### src/rtl/oven_ctrl_if.sv
// Front-panel / setpoint / display bundle between the oven timer datapath and oven_ctrl.
// The master side drives keys, door and setpoint; the controller is the slave.
interface oven_ctrl_if;
    logic       key_start;
    logic       key_stop;
    logic       door_open;
    logic [5:0] set_min;
    logic [5:0] set_sec;
    logic [5:0] rem_min;
    logic [5:0] rem_sec;
    logic [1:0] state;
    logic       heater_en;
    logic       lamp;
    logic       beep;
    logic       done;

    modport master (
        output key_start, key_stop, door_open, set_min, set_sec,
        input  rem_min, rem_sec, state, heater_en, lamp, beep, done
    );

    modport slave (
        input  key_start, key_stop, door_open, set_min, set_sec,
        output rem_min, rem_sec, state, heater_en, lamp, beep, done
    );
endinterface

### src/rtl/oven_ctrl.sv
// Cook-cycle controller: IDLE/COOK/PAUSE/DONE sequencing, 1 Hz countdown of the
// remaining time, and registered heater/lamp/beeper drive.
module oven_ctrl #(
    parameter int TICK_DIV  = 50000000,
    parameter int BEEP_SECS = 3
) (
    input  logic        clk,
    input  logic        rst_n,
    oven_ctrl_if.slave  bus
);
    localparam int TW = (TICK_DIV  > 1) ? $clog2(TICK_DIV)  : 1;
    localparam int BW = (BEEP_SECS > 1) ? $clog2(BEEP_SECS) : 1;
    localparam logic [TW-1:0] TICK_LAST = TW'(TICK_DIV - 1);
    localparam logic [BW-1:0] BSEC_LAST = BW'(BEEP_SECS - 1);

    localparam logic [1:0] S_IDLE  = 2'b00;
    localparam logic [1:0] S_COOK  = 2'b01;
    localparam logic [1:0] S_PAUSE = 2'b10;
    localparam logic [1:0] S_DONE  = 2'b11;

    logic          r_start_s1, r_start_s2, r_start_d;
    logic          r_stop_s1,  r_stop_s2,  r_stop_d;
    logic          r_door_s1,  r_door_s2;
    logic [1:0]    r_state;
    logic [TW-1:0] r_tick;
    logic [BW-1:0] r_bsec;
    logic [5:0]    r_min, r_sec;
    logic          r_heater, r_lamp, r_beep, r_done;

    logic          w_start_ev, w_stop_ev;
    logic [5:0]    w_min_c, w_sec_c;
    logic          w_set_zero, w_tick_wrap;
    logic [1:0]    w_state_nxt;
    logic [TW-1:0] w_tick_nxt;
    logic [BW-1:0] w_bsec_nxt;
    logic [5:0]    w_min_nxt, w_sec_nxt;
    logic          w_done_nxt;

    // Keys are active-low: a press is a 1->0 transition of the synchronized level,
    // so a held key yields one event. Sync flops clear to 0 so reset release never
    // looks like a press.
    assign w_start_ev  = r_start_d & ~r_start_s2;
    assign w_stop_ev   = r_stop_d  & ~r_stop_s2;

    assign w_min_c     = (bus.set_min > 6'd59) ? 6'd59 : bus.set_min;
    assign w_sec_c     = (bus.set_sec > 6'd59) ? 6'd59 : bus.set_sec;
    assign w_set_zero  = (w_min_c == 6'd0) && (w_sec_c == 6'd0);
    assign w_tick_wrap = (r_tick == TICK_LAST);

    always_comb begin
        w_state_nxt = r_state;
        w_tick_nxt  = r_tick;
        w_bsec_nxt  = r_bsec;
        w_min_nxt   = r_min;
        w_sec_nxt   = r_sec;
        w_done_nxt  = 1'b0;
        case (r_state)
            S_IDLE: begin
                w_min_nxt = w_min_c;
                w_sec_nxt = w_sec_c;
                if (w_start_ev && !w_stop_ev && !r_door_s2 && !w_set_zero) begin
                    w_state_nxt = S_COOK;
                    w_tick_nxt  = '0;
                end
            end
            S_COOK: begin
                // Stop/door win over a coincident tick: time and tick counter hold.
                if (w_stop_ev || r_door_s2) begin
                    w_state_nxt = S_PAUSE;
                end else if (w_tick_wrap) begin
                    w_tick_nxt = '0;
                    if (r_sec != 6'd0) begin
                        w_sec_nxt = r_sec - 6'd1;
                    end else if (r_min != 6'd0) begin
                        w_sec_nxt = 6'd59;
                        w_min_nxt = r_min - 6'd1;
                    end
                    if (r_min == 6'd0 && r_sec <= 6'd1) begin
                        w_state_nxt = S_DONE;
                        w_done_nxt  = 1'b1;
                        w_bsec_nxt  = '0;
                    end
                end else begin
                    w_tick_nxt = r_tick + 1'b1;
                end
            end
            S_PAUSE: begin
                if (w_stop_ev)
                    w_state_nxt = S_IDLE;
                else if (w_start_ev && !r_door_s2)
                    w_state_nxt = S_COOK;
            end
            default: begin
                // DONE reuses the tick counter to time the beeper seconds.
                if (w_stop_ev || r_door_s2) begin
                    w_state_nxt = S_IDLE;
                end else if (w_tick_wrap) begin
                    w_tick_nxt = '0;
                    if (r_bsec == BSEC_LAST)
                        w_state_nxt = S_IDLE;
                    else
                        w_bsec_nxt = r_bsec + 1'b1;
                end else begin
                    w_tick_nxt = r_tick + 1'b1;
                end
            end
        endcase
    end

    always_ff @(posedge clk) begin
        if (!rst_n) begin
            r_start_s1 <= 1'b0;
            r_start_s2 <= 1'b0;
            r_start_d  <= 1'b0;
            r_stop_s1  <= 1'b0;
            r_stop_s2  <= 1'b0;
            r_stop_d   <= 1'b0;
            r_door_s1  <= 1'b0;
            r_door_s2  <= 1'b0;
            r_state    <= S_IDLE;
            r_tick     <= '0;
            r_bsec     <= '0;
            r_min      <= 6'd0;
            r_sec      <= 6'd0;
            r_heater   <= 1'b0;
            r_lamp     <= 1'b0;
            r_beep     <= 1'b0;
            r_done     <= 1'b0;
        end else begin
            r_start_s1 <= bus.key_start;
            r_start_s2 <= r_start_s1;
            r_start_d  <= r_start_s2;
            r_stop_s1  <= bus.key_stop;
            r_stop_s2  <= r_stop_s1;
            r_stop_d   <= r_stop_s2;
            r_door_s1  <= bus.door_open;
            r_door_s2  <= r_door_s1;
            r_state    <= w_state_nxt;
            r_tick     <= w_tick_nxt;
            r_bsec     <= w_bsec_nxt;
            r_min      <= w_min_nxt;
            r_sec      <= w_sec_nxt;
            r_heater   <= (w_state_nxt == S_COOK);
            r_lamp     <= (w_state_nxt == S_COOK) | r_door_s2;
            r_beep     <= (w_state_nxt == S_DONE);
            r_done     <= w_done_nxt;
        end
    end

    assign bus.state     = r_state;
    assign bus.rem_min   = r_min;
    assign bus.rem_sec   = r_sec;
    assign bus.heater_en = r_heater;
    assign bus.lamp      = r_lamp;
    assign bus.beep      = r_beep;
    assign bus.done      = r_done;
endmodule

### src/flat_wrapper.sv
// flat-port wrapper written by rule: the top's interface ports become plain ports
module oven_ctrl_flat 
#(
    parameter int TICK_DIV  = 50000000,
    parameter int BEEP_SECS = 3
)
  (clk, rst_n, bus_key_start, bus_key_stop, bus_door_open, bus_set_min, bus_set_sec, bus_rem_min, bus_rem_sec, bus_state, bus_heater_en, bus_lamp, bus_beep, bus_done);
  oven_ctrl_if bus_i ();
  input  logic clk;
  input  logic rst_n;
  input wire logic [$bits(bus_i.key_start)-1:0] bus_key_start;
  input wire logic [$bits(bus_i.key_stop)-1:0] bus_key_stop;
  input wire logic [$bits(bus_i.door_open)-1:0] bus_door_open;
  input wire logic [$bits(bus_i.set_min)-1:0] bus_set_min;
  input wire logic [$bits(bus_i.set_sec)-1:0] bus_set_sec;
  output wire logic [$bits(bus_i.rem_min)-1:0] bus_rem_min;
  output wire logic [$bits(bus_i.rem_sec)-1:0] bus_rem_sec;
  output wire logic [$bits(bus_i.state)-1:0] bus_state;
  output wire logic [$bits(bus_i.heater_en)-1:0] bus_heater_en;
  output wire logic [$bits(bus_i.lamp)-1:0] bus_lamp;
  output wire logic [$bits(bus_i.beep)-1:0] bus_beep;
  output wire logic [$bits(bus_i.done)-1:0] bus_done;
  assign bus_i.key_start = bus_key_start;
  assign bus_i.key_stop = bus_key_stop;
  assign bus_i.door_open = bus_door_open;
  assign bus_i.set_min = bus_set_min;
  assign bus_i.set_sec = bus_set_sec;
  assign bus_rem_min = bus_i.rem_min;
  assign bus_rem_sec = bus_i.rem_sec;
  assign bus_state = bus_i.state;
  assign bus_heater_en = bus_i.heater_en;
  assign bus_lamp = bus_i.lamp;
  assign bus_beep = bus_i.beep;
  assign bus_done = bus_i.done;
  oven_ctrl #(.TICK_DIV(TICK_DIV), .BEEP_SECS(BEEP_SECS)) u_core (.clk(clk), .rst_n(rst_n), .bus(bus_i));
endmodule
### config.mk
export PLATFORM = ihp-sg13g2
export DESIGN_NAME = oven_ctrl_flat
export DESIGN_NICKNAME = d
export VERILOG_FILES = /design/src/rtl/oven_ctrl_if.sv /design/src/rtl/oven_ctrl.sv /design/src/flat_wrapper.sv
export SDC_FILE = /design/constraint.sdc
export NUM_CORES = 1
export LEC_CHECK = 0
export ABC_AREA = 0
export BUFFER_PORTS_ARGS = -buffer_cell sg13g2_buf_4
export CAP_MARGIN = 5
export CORE_MARGIN = 24
export CORE_UTILIZATION = 61
export CTS_CLUSTER_SIZE = 6
export DETAILED_ROUTE_END_ITERATION = 10
export PLACE_DENSITY = 0.95
export SYNTH_ARGS = -nofsm -noshare
export SYNTH_HDL_FRONTEND = slang
export SYNTH_SLANG_ARGS = --single-unit
### constraint.sdc
create_clock -name clk -period 2.4 [get_ports clk]
set_clock_uncertainty 0.1 [all_clocks]
set_input_delay 0.12 -clock clk [delete_from_list [all_inputs] [get_ports clk]]
set_output_delay 0.12 -clock clk [all_outputs]
set_load 0.02 [all_outputs]
==> flow_results.org, run 1 <==
** Outcome
- Run status :: complete, no violations

** Floorplanning
- Number of top-level pins :: 35
- From bottom edge to top edge, the die measures 144 µm.
- Row count :: 24
- Tapcells inserted :: 0
- Die width :: 144 µm
- DIE AREA :: 20700 µm²
- Floorplan core area :: 8670 µm²
- Initial Utilization :: 64.7%

** Final layout
- The post-route netlist has 9.64% of its cells at a drive strength greater than 1.
- With fillers left out, the area of the finished cells amounts to 6760 µm².
- Highest-count cells in the layout ignoring fill and taps :: sg13g2_dfrbpq_1 (54), sg13g2_tiehi (54), sg13g2_nor2_1 (49)
- The number of antenna diodes in the final layout is 0.
- Synthesis-to-layout area growth :: 20.4%
- Once layout is complete, the cells apart from fillers number 477.
- Final net count :: 494
- Core Util, Final :: 78.0%

** Placement
- Post-detailed-placement cell area :: 6520 µm²
- Estimated wirelength of the detail-placed design :: 9090 µm
- After detailed placement, the design holds a cell count of 460.
- I/O Buffers :: 34
- Timing analysis after detailed placement gives a worst setup slack of 556 ps.
- Routability congestion estimate from global placement :: 0.498

** Setup path
- Critical path launch point type :: flop
- Data required time at the worst endpoint :: 2420 ps
- STA classifies the critical path endpoint as a flop.
- Signal arrival time at the worst endpoint :: 1900 ps
- Along the worst path, the maximum fanout reaches 7.
- Counting cells, the worst reg-to-reg path comes to 6.
- Crit path kind :: flop to flop

** Timing
- Worst hold slack :: 17.1 ps
- Hold Violations, Final :: 0
- Setup repair after global routing left no endpoint under its margin.
- Based on the critical path, the design can be clocked at up to 533 MHz.
- Final worst slack :: 526 ps
- Final-report max-slew violation count :: 0
- Final total negative setup slack :: 0 ps
- For the pin with the worst max-slew slack, the measured transition is 448 ps.
- Share of the clock period used by the worst path :: 78.1%
- Setup violations remaining at the end of the flow were counted as 0.
- Time the final worst path needs with I/O delays and setup :: 1870 ps
- The max-fanout violation count is 0.
- Tightest slew margin relative to the limit :: 82.1%

** Clock network
- Num CTS Buffers :: 9
- TritonCTS built the clock tree.
- Clock edge transition at the registers on the reported setup and hold paths :: 50 ps
- Hold buffers post-CTS :: 6
- The clock drives 54 sinks.
- In this run the post-CTS setup repair buffer count came out at 0.
- The root buffer cell chosen for the clock tree is sg13g2_buf_4.
- Resize count post-CTS :: 0
- CTS built an H-tree with a depth of 3.
- Max Buffers Root-to-Sink :: 2
- Clock latency on the worst-skew pair, taken at its later pin, is 240 ps.

** Routing
- After detailed routing, the Metal4 layer carries 1100 µm of wire.
- Routed via count :: 3117
- The detailed router put a total of 5820 µm of wire on Metal2.
- Vias per inst :: 6.53
- In this run, the number of DRC markers left after iteration 0 of detailed routing was 382.
- Post-detailed-route DRC marker count :: 0
- After detailed routing, the average wire length per cell comes to 24.1 µm.
- Number of iterations in the first detailed-routing pass :: 4
- The routed design uses 4510 µm of Metal3 wire.
- Remaining antenna violation count :: 0
- Total Wirelength :: 11500 µm

** Synth
- Of the post-synthesis cell area, the part taken by muxes is 0.323%.
- Count of distinct cell types in the synthesized netlist :: 29
- Share of Yosys cell area claimed by the top area cell type :: 47.2%
- YS warnings :: 1
- The cell count after synthesis came out at 369.
- By area, the combinational part of the netlist is dominated by simple AND/OR/NAND/NOR gates.
- For this run, the register share of the synthesized area comes to 47.2%.
- The mapped netlist covers 5610 µm².
- The synthesized design contains 54 register bits.
- Of the total synthesized cell area, the portion taken by XOR and XNOR cells is 4.92%.
- Cell taking the most area after synthesis :: sg13g2_dfrbpq_1
- Summing the areas of all compound-gate instances in the mapped netlist gives 10.4% of the synthesized area.
- Sorting the synthesized cells by area gives the leading types as sg13g2_dfrbpq_1 (47%), sg13g2_nor2_1 (6.3%), sg13g2_xnor2_1 (4.7%).
- Summing the areas of all and, or, nand and nor instances in the mapped netlist gives 33.8% of the synthesized area.
- Avg Inst Size Synth :: 15.2 µm²

** Global route
- Overflow left after global routing :: 0
- Antenna violations before repair :: 0
- The first global-routing pass estimated 18200 µm of wire.
- All-layer global routing usage :: 7.86%
- The number of global-route vias before repair is 2834.
- Pin count of the biggest net entering global routing :: 9

** Job
- # Max-Cap Violations :: 0

** Hold path
- Cells on Worst Hold Path :: 3
- Class of the worst hold path :: primary input to flop

** Power
- Peak supply drop :: 0.00246 V
- Overall power consumption after layout is estimated at 1.73 mW.
- In this run the static leakage power is 157 nW.
- Dividing total power by cell area gives a power density of 256 nW/µm².
## synthesized netlist by cell type (all sizes together)
cell type / count
buf: 10
dfrbpq: 54
mux2: 1
nand4: 17
nor2b: 10
and2: 15
a21oi: 14
nand2b: 9
nor2: 49
and4: 8
nor4: 22
and3: 4
a22oi: 7
xnor2: 18
inv: 20
or3: 2
nand2: 33
nand3: 15
tiehi: 1
a21o: 7
or2: 4
o21ai: 26
a221oi: 4
nand3b: 3
xor2: 1
nor3: 14
or4: 1
## worst max-delay path, stage by stage, from the launching register on
cell and delay (ps):
sg13g2_dfrbpq_1 220, sg13g2_nand4_1 220, sg13g2_nor4_2 230, sg13g2_nand4_1 380, sg13g2_nor4_2 350, sg13g2_a21oi_1 140, sg13g2_a21o_1 130
## metal layers
metal,global-route usage (%),vias up,part of all wire (%)
Metal5,0,-,0.50
Metal4,0.479,7,9.6
Metal3,10.6,232,39
Metal2,21.8,1363,51
Metal1,-,1515,-
## final cells by class
cell class                      count  area (µm²)
Clock buffer                        9         131
Inverter                           20         109
Timing Repair Buffer               54         693
Multi-Input combinational cell    284        2780
Fill cell                         367        1910
Sequential cell                    54        2650
Tie cell                           54         392
Clock inverter                      2        10.9
## flip-flops by register name (all words and copies together), names as in the netlist
name                  flops
u_core.bus.beep           1
u_core.bus.done           1
u_core.bus.heater_en      1
u_core.bus.lamp           1
u_core.bus.rem_min        6
u_core.bus.rem_sec        6
u_core.bus.state          2
u_core.r_bsec             2
u_core.r_door_s1          1
u_core.r_door_s2          1
u_core.r_start_d          1
u_core.r_start_s1         1
u_core.r_start_s2         1
u_core.r_stop_d           1
u_core.r_stop_s1          1
u_core.r_stop_s2          1
u_core.r_tick            26
## path summary, 6_finish.rpt
check,start,end,slack [ps]
max,u_core.r_tick[4],u_core.bus.rem_sec[4],530
min,bus_set_min[5],u_core.bus.rem_min[5],20
max reg2reg,u_core.r_tick[4],u_core.bus.rem_sec[4],530
min reg2reg,u_core.r_door_s1,u_core.r_door_s2,170
## logic make-up after synthesis
| group | count (synthesis) |
|---|---|
| flops | 54 |
| xor+xnor | 19 |
| compound gates | 58 |
| simple gates | 206 |
| mux | 1 |
| other cells | 1 |
| buf+inv | 30 |
## where the power goes
part	switching (mW)	internal, mW
clock network	0.184	0.141
logic	0.0900	0.0641
registers	0.0139	1.24
Power figures use the tool's default switching activity.
==> inputs of run 2 (changes only) <==
ABC_AREA = 1   (was 0)
CORE_UTILIZATION = 53   (was 61)
PLACE_DENSITY = 0.89   (was 0.95)
clock period = 1.7 ns   (was 2.4 ns; I/O delays follow)
==> flow_results.org, run 2 <==
** Power
- Peak supply drop :: 0.00425 V (was 0.00246 V)
- Internal portion of total power :: 2.04 mW (was 1.44 mW)
- The total power divided by cell area is 366 nW/µm² (was 256 nW/µm²).
- Proportion of power drawn by flip-flops and latches :: 72.2% (was 72.4%)
- PnR Total Power :: 2.45 mW (was 1.73 mW)
- Fraction of power spent switching nets :: 16.7% (was 16.6%)
- The fraction of power consumed by combinational cells was 8.9% (about the same).
- Switching power :: 0.410 mW (was 0.288 mW)
- The leakage power total was 235 nW (was 157 nW).
- Power share of the clock group :: 18.9% (was 18.7%)

** Timing
- Number of endpoints failing setup at the final stage :: 0 (unchanged)
- Pins over their fanout limit :: 0 (unchanged)
- The total negative setup slack is 0 ps (unchanged).
- The worst-case headroom to the max-slew limit was 89.4% (was 82.1%).
- The final worst-path cycle share is 93.0% (was 78.1%).
- Actual transition at the worst max-transition pin :: 265 ps (was 448 ps)
- Final-report max-slew violation count :: 0 (unchanged)
- Time the final worst path needs with I/O delays and setup :: 1580 ps (was 1870 ps)
- Max Clk Rate :: 632 MHz (was 533 MHz)
- The final number of hold-violating endpoints was 0 (unchanged).
- Final worst slack :: 119 ps (was 526 ps)

** Setup path
- Cell type group with the largest total delay on the critical path :: simple AND/OR/NAND/NOR gates (unchanged)
- Crit path kind :: flop to flop (unchanged)
- The critical-path maximum fanout was 5 (was 7).
- The delay of the slowest critical-path stage came to 210 ps (was 380 ps).
- Critical path launch point type :: flop (unchanged)
- Count of buffering cells on the critical path with inverters included :: 2 (was 0)
- The capturing element type of the critical path is a flop (unchanged).
- The arrival time of data at the critical path endpoint is 1590 ps (was 1900 ps).
- The required arrival time at the worst endpoint is 1710 ps (was 2420 ps).
- Sequence of cells on the critical path :: inv_1, nor3_2, nand3_1, nor3_2, nand2_2, inv_2, nand2_2, nor2_2, nand3_1, nor2b_1, nor2_1 (was nand4_1, nor4_2, nand4_1, nor4_2, a21oi_1, a21o_1)
- The highest-delay cell along the critical path was sg13g2_dfrbpq_1 (was sg13g2_nand4_1).

** Final layout
- The number of flip-flops under the largest register name is 26 (unchanged).
- Layout cell share with drive strength beyond 1 :: 13.7% (was 9.64%)
- The number of antenna diodes is 0 (unchanged).
- Leaving out fill and tap cells, the most frequent cell in the layout is sg13g2_inv_1.
- The net total in the final layout is 536 (was 494).
- Register ranked first by flip-flop count :: u_core.r_tick (unchanged)
- Final cell area excluding filler cells :: 6710 µm² (was 6760 µm²)
- Highest-count cells in the layout ignoring fill and taps: sg13g2_inv_1 (65), sg13g2_nand2_1 (60), sg13g2_nor2_1 (55) (was sg13g2_dfrbpq_1 (54), sg13g2_tiehi (54), sg13g2_nor2_1 (49)).
- The signed area change from the synthesized netlist to the final layout came to 21.8% (was 20.4%).
- Fillcell total :: 520 (was 367)

** Placement
- Estimated wirelength of the detail-placed design :: 7890 µm (was 9090 µm)
- The post-place instance area was 6440 µm² (was 6520 µm²).
- The port buffer count came to 34 (unchanged).
- The worst slack at placement was 160 ps (was 556 ps).
- Routability congestion estimate from global placement :: 0.497 (was 0.498)

** Clock network
- The cell chosen for the clock root is sg13g2_buf_4 (unchanged).
- The later-pin clock latency in the skew report came to 230 ps (was 240 ps).
- Depth of the CTS H-tree :: 3 (unchanged)
- Clock edge transition at the registers on the reported setup and hold paths :: 50 ps (about the same)
- Max Buffers Root-to-Sink :: 2 (unchanged)
- Num CTS Buffers :: 9 (unchanged)
- Number of clock sinks :: 54 (unchanged)
- Clock tree from TritonCTS :: built (unchanged)

** Synth
- The unique cell type count in the Yosys netlist came to 27 (was 29).
- The average size of a mapped cell is 13.7 µm² (was 15.2 µm²).
- Number of instances in the synthesized netlist :: 403 (was 369)
- Dominant register cell in the synthesized netlist :: sg13g2_dfrbpq_1 (unchanged)
- Share of Yosys cell area claimed by the top area cell type :: 48.0% (was 47.2%)
- YS warnings :: 1 (unchanged)
- The post-synthesis instance area was 5510 µm² (was 5610 µm²).
- The flip-flop and latch count after synthesis is 54 (unchanged).
- Most frequent cells after synthesis :: sg13g2_inv_1 (63), sg13g2_nand2_1 (62), sg13g2_nor2_1 (55) (was sg13g2_dfrbpq_1 (54), sg13g2_nor2_1 (49), sg13g2_nand2_1 (33))
- Share of the yosys chip area belonging to registers :: 48.0% (was 47.2%)
- The most frequent cell after synthesis was sg13g2_inv_1 (was sg13g2_dfrbpq_1).
- Top area cells in the synthesized netlist: sg13g2_dfrbpq_1 (48%), sg13g2_nand2_1 (8.2%), sg13g2_nor2_1 (7.2%) (was sg13g2_dfrbpq_1 (47%), sg13g2_nor2_1 (6.3%), sg13g2_xnor2_1 (4.7%)).
- Cell taking the most area after synthesis :: sg13g2_dfrbpq_1 (unchanged)

** Global route
- Vias in the first global route :: 2682 (was 2834)
- The pin count of the biggest net entering global routing is 9 (unchanged).
- The final global-route overflow total is 0 (unchanged).
- First-pass GRT wire length :: 16000 µm (was 18200 µm)
- All-layer global routing usage :: 6.22% (was 7.86%)
- Antenna violations before repair :: 0 (unchanged)

** Floorplanning
- The site row count was 26 (was 24).
- The initial core utilization came to 55.1% (was 64.7%).
- Tapcells inserted :: 0 (unchanged)
- The full die area is 22500 µm² (was 20700 µm²).
- Chip height :: 150 µm (was 144 µm)
- The number of ports placed on the die boundary came to 35 (unchanged).
- Die width :: 150 µm (was 144 µm)
- The core outline area is 10000 µm² (was 8670 µm²).

** Routing
- Number of iterations in the first detailed-routing pass :: 4 (unchanged)
- The detailed-route vias per instance is 5.34 (was 6.53).
- The final routed wirelength across all metal layers was 10000 µm (was 11500 µm).
- Final routed wire length divided by cell count :: 19.4 µm (was 24.1 µm)
- The total number of vias came to 2770 (was 3117).
- Starting DRC count in detailed routing :: 243 (was 382)
- The post-detailed-route count of antenna-violating nets is 0 (unchanged).
- Post-detailed-route DRC marker count :: 0 (unchanged)

** Job
- The count of maximum capacitance violations is 0 (unchanged).

** Outcome
- Run status :: complete, no violations (unchanged)

** Hold path
- The type of the tightest min-delay check is primary input to flop (unchanged).
## run 2: cell count changes after synthesis, sizes merged, moves of 8 or more
cell / delta
nand4: -13
inv: +47
nor2: +9
a21oi: +18
nand2: +39
nor4: -19
and2: -11
xnor2: -16
and4: -8
nor3: +14
## run 2: area by class of cell
class                   count  area, µm²  share of cell area (%)
inverters                  67        372                    5.54
clock buffers               9        131                    1.95
flip-flops and latches     54       2650                    39.4
clock inverters             2       10.9                   0.162
repair buffers             58        711                    10.6
multi-input cells         275       2450                    36.5
tie cells                  54        392                    5.84
## run 2: stage by stage
| step | hold slack (ps) | util (%) | instances |
|---|---|---|---|
| floorplan | 68.1 | - | 456 |
| global placement | 132 | 64.4 | 497 |
| detailed placement | 134 | 64.4 | 497 |
| CTS | 11.5 | 66.4 | 512 |
| global route | 11.0 | 67.1 | 519 |
| finish | 26.8 | 67.1 | 519 |
## run 2: what timing repair did
| action | in CTS | in global routing |
|---|---|---|
| endpoints found under the hold margin | 7 | 0 |
| setup buffers | 0 | 7 |
| resized for setup | 0 | 2 |
| hold buffers | 4 | 0 |
| setup endpoints to repair | 0 | 2 |
## run 2: final timing paths
path | endpoint | from | slack (ps) | cells after the start
worst max-delay path | u_core.r_tick[23] | u_core.r_tick[8] | 120 | 11
worst min-delay path | u_core.bus.rem_min[5] | bus_set_min[5] | 30 | 5
worst max register to register | u_core.r_tick[23] | u_core.r_tick[8] | 120 | 11
worst min register to register | u_core.r_door_s2 | u_core.r_door_s1 | 160 | 2
## run 2: power groups by stage
stage                     logic [mW]  clock network, mW  registers, mW
after CTS                      0.216              0.487           1.77
after detailed placement       0.210                  0           1.80
after global placement         0.204                  0           1.80
final                          0.218              0.463           1.77
after floorplan                0.112                  0           1.80
after global routing           0.242              0.533           1.77
## run 2: worst register-to-register path: stages (launching register included)
cell,delay [ps]
sg13g2_dfrbpq_1,210
sg13g2_inv_1,90
sg13g2_nor3_2,140
sg13g2_nand3_1,160
sg13g2_nor3_2,150
sg13g2_nand2_2,80
sg13g2_inv_2,40
sg13g2_nand2_2,100
sg13g2_nor2_2,110
sg13g2_nand3_1,110
sg13g2_nor2b_1,100
sg13g2_nor2_1,70
## run 2: routing by layer
layer | routed length (µm) | up-vias | track usage (%)
Metal5 | 31 | - | 0
Metal3 | 3990 | 95 | 8.71
Metal4 | 432 | 4 | 0.124
Metal1 | - | 1505 | -
Metal2 | 5590 | 1166 | 17.1
## run 2: logic make-up (layout without fill, tap and decap cells)
group	Yosys count	count (layout)	synth area share, %
xor+xnor	3	3	0.791
other cells	1	54	0.132
simple gates	210	210	32.9
flops	54	54	48.0
buf+inv	73	136	7.54
compound gates	62	62	10.6
==> inputs of run 3 (changes only) <==
BUFFER_PORTS_ARGS = unset   (was -buffer_cell sg13g2_buf_4)
CORE_UTILIZATION = 56   (was 53)
DONT_BUFFER_PORTS = 1   (was unset)
PLACE_DENSITY = 0.88   (was 0.89)
==> flow_results.org, run 3 (synthesis results as in run 2) <==
** Floorplanning
- The die width was 147 µm (was 150 µm).
- Initial Utilization :: 59.0% (was 55.1%)
- The total number of tap cells is 0 (unchanged).
- The full die area is 21700 µm² (was 22500 µm²).
- The site row count is 25 (was 26).
- The core outline area was 9340 µm² (was 10000 µm²).
- Chip height :: 147 µm (was 150 µm)
- Number of top-level pins :: 35 (unchanged)

** Setup path
- Crit path kind :: flop to flop (unchanged)
- Flop2flop setup slack :: 60 ps (was 120 ps)
- Critical path origin :: u_core.r_tick[10] (was u_core.r_tick[8])
- Critical path launch point type :: flop (unchanged)
- The capturing element type of the critical path is a flop (unchanged).
- The reg-to-reg startpoint was u_core.r_tick[10] (was u_core.r_tick[8]).
- Critical Path Sink :: u_core.r_tick[25] (was u_core.r_tick[23])
- R2R cell count :: 12 (was 11)
- Signal arrival time at the worst endpoint :: 1660 ps (was 1590 ps)
- Worst Path Max Fanout :: 5 (unchanged)
- The required arrival time at the worst endpoint was 1720 ps (was 1710 ps).
- The endpoint of the most critical register-to-register path is u_core.r_tick[25] (was u_core.r_tick[23]).

** Clock network
- Clock latency reported for the late side of the worst-skew pair :: 230 ps (about the same)
- Clk root buf :: sg13g2_buf_4 (unchanged)
- Clock edge transition at the registers on the reported setup and hold paths :: 50 ps (about the same)
- The number of buffers on the longest clock path is 2 (unchanged).
- The number of buffers created by CTS came to 9 (unchanged).
- The count of H-tree levels built during CTS is 3 (unchanged).
- Number of clock sinks :: 54 (unchanged)
- Clock tree from TritonCTS :: built (unchanged)

** Global route
- All-layer global routing usage :: 6.50% (was 6.22%)
- Overflow left after global routing :: 0 (unchanged)
- The initial antenna violation count is 0 (unchanged).
- Pin count of the biggest net entering global routing :: 21 (was 9)
- The number of global-route vias before repair was 2682 (unchanged).
- First-pass GRT wire length :: 16300 µm (was 16000 µm)

** Final layout
- The number of flip-flops under the largest register name was 26 (unchanged).
- The net total in the final layout came to 525 (was 536).
- Final cell area excluding filler cells :: 6480 µm² (was 6710 µm²)
- Layout cell share with drive strength beyond 1 :: 9.06% (was 13.7%)
- The number of antenna diodes was 0 (unchanged).
- Register ranked first by flip-flop count :: u_core.r_tick (unchanged)
- The most frequent standard cell in the layout excluding fill and tap cells is sg13g2_inv_1 (unchanged).
- Core Util, Final :: 69.3% (was 67.1%)
- Highest-count cells in the layout ignoring fill and taps: sg13g2_inv_1 (62), sg13g2_nand2_1 (61), sg13g2_nor2_1 (54), sg13g2_tiehi (54), sg13g2_dfrbpq_1 (51) (was sg13g2_inv_1 (65), sg13g2_nand2_1 (60), sg13g2_nor2_1 (55)).
- The signed area change from the synthesized netlist to the final layout came to 17.6% (was 21.8%).

** Routing
- The number of violations reported at the end of detailed-routing iteration 0 is 273 (was 243).
- The amount of wire on Metal3 after detailed routing came to 4130 µm (was 3990 µm).
- The routed wirelength normalized by instance count came to 20.6 µm (was 19.4 µm).
- The detailed-route vias per instance is 5.52 (was 5.34).
- The routed length on Metal2 is 5710 µm (was 5590 µm).
- The uppermost signal routing layer after detailed routing was Metal5 (unchanged).
- The post-detailed-route count of antenna-violating nets was 0 (unchanged).
- Routed via count :: 2806 (was 2770)
- Routed length on Metal4 :: 560 µm (was 432 µm)
- Total Wirelength :: 10500 µm (was 10000 µm)
- The residual DRC count was 0 (unchanged).
- The first-pass iteration count of the detailed router is 5 (was 4).

** Power
- Reported leakage power :: 206 nW (was 235 nW)
- The total power divided by cell area came to 374 nW/µm² (was 366 nW/µm²).
- Peak supply drop :: 0.00619 V (was 0.00425 V)

** Timing
- The final number of hold-violating endpoints was 0 (unchanged).
- The maximum clock frequency is 609 MHz (was 632 MHz).
- Time the final worst path needs with I/O delays and setup :: 1640 ps (was 1580 ps)
- The worst-case headroom to the max-slew limit is 91.0% (was 89.4%).
- The max-fanout violation count came to 0 (unchanged).
- Share of the clock period used by the worst path :: 96.6% (was 93.0%)
- The final max-slew violation count is 0 (unchanged).
- The worst-margin pin slew is 225 ps (was 265 ps).
- The final setup violation count is 0 (unchanged).

** Hold path
- Class of the worst hold path :: primary input to flop (unchanged)
- The number of cells on the worst hold path came to 4 (was 5).

** Outcome
- Run status: complete, no violations (unchanged).

** Job
- # Max-Cap Violations :: 0 (unchanged)

** Placement
- The placer's final routability congestion estimate is 0.541 (was 0.497).
- The detailed placement HPWL is 7670 µm (was 7890 µm).
- The port buffer count was 0 (was 34).
- The post-place instance area is 5990 µm² (was 6440 µm²).
run 3: changes by cell type in the layout (fill, tap and decap cells not counted):
cell and change:
sg13g2_buf_4 -33, sg13g2_buf_1 +12, sg13g2_dlygate4sd3_1 +8, sg13g2_dfrbpq_1 -3, sg13g2_dfrbpq_2 +3, sg13g2_inv_1 -3, sg13g2_inv_2 +3, sg13g2_buf_2 +2
sg13g2_nand2_1 +1, sg13g2_nand2_2 -1, sg13g2_nor2_1 -1, sg13g2_nor2_2 +1
run 3: layout make-up:
cell class                      count  area [µm²]
Clock buffer                        9         131
Clock inverter                      2        10.9
Fill cell                         459        2870
Inverter                           67         377
Multi-Input combinational cell    275        2450
Sequential cell                    54        2650
Tie cell                           54         392
Timing Repair Buffer               47         468
run 3: critical path, cell delays in order (launching register included):
cell	delay, ps
sg13g2_dfrbpq_1	230
sg13g2_nand2_1	150
sg13g2_inv_1	70
sg13g2_nand3_1	150
sg13g2_nor3_2	150
sg13g2_nand2_2	80
sg13g2_inv_2	40
sg13g2_nand2_2	80
sg13g2_nor2_2	90
sg13g2_nand3_1	140
sg13g2_buf_1	100
sg13g2_nor2_1	80
sg13g2_nor2_1	50
run 3: how the worst min path moves through the flow:
stage	slack, ps	endpoint	start
global placement	70	u_core.r_door_s1	bus_door_open
global route	2	u_core.bus.rem_sec[0]	bus_set_sec[0]
CTS	4	u_core.bus.rem_min[2]	bus_set_min[2]
finish	20	u_core.r_tick[18]	rst_n
detailed placement	70	u_core.r_door_s1	bus_door_open
floorplan	70	u_core.r_door_s1	bus_door_open
run 3: what timing repair did:
action                                  CTS  global route
hold buffers                             12             0
resized for setup                         0             9
setup buffers                             0            13
endpoints found under the setup margin    0            13
hold endpoints to repair                 28             0
run 3: power breakdown:
part	internal, mW	switching, mW
Sequential	1.75	0.0277
Combinational	0.0679	0.112
Clock	0.199	0.264
run 3: metrics by stage:
step / hold WS [ps] / TNS, ps / setup WS [ps] / total power [mW] / std cells
6_report: 15.3 / 0 / 57.3 / 2.42 / 508
3_3_place_gp: 69.9 / 0 / 222 / 1.95 / 469
2_1_floorplan: 68.1 / 0 / 322 / 1.92 / 456
4_1_cts: 4.03 / 0 / 108 / 2.43 / 492
3_5_place_dp: 72.0 / 0 / 132 / 1.95 / 469
5_1_grt: 2.20 / -91.1 / -61.9 / 2.51 / 508
run 3: routing by layer:
layer   up-vias  global-route usage, %
Metal2     1232                   16.9
Metal5        -                      0
Metal1     1486                      -
Metal4        4                  0.190
Metal3       84                   9.72
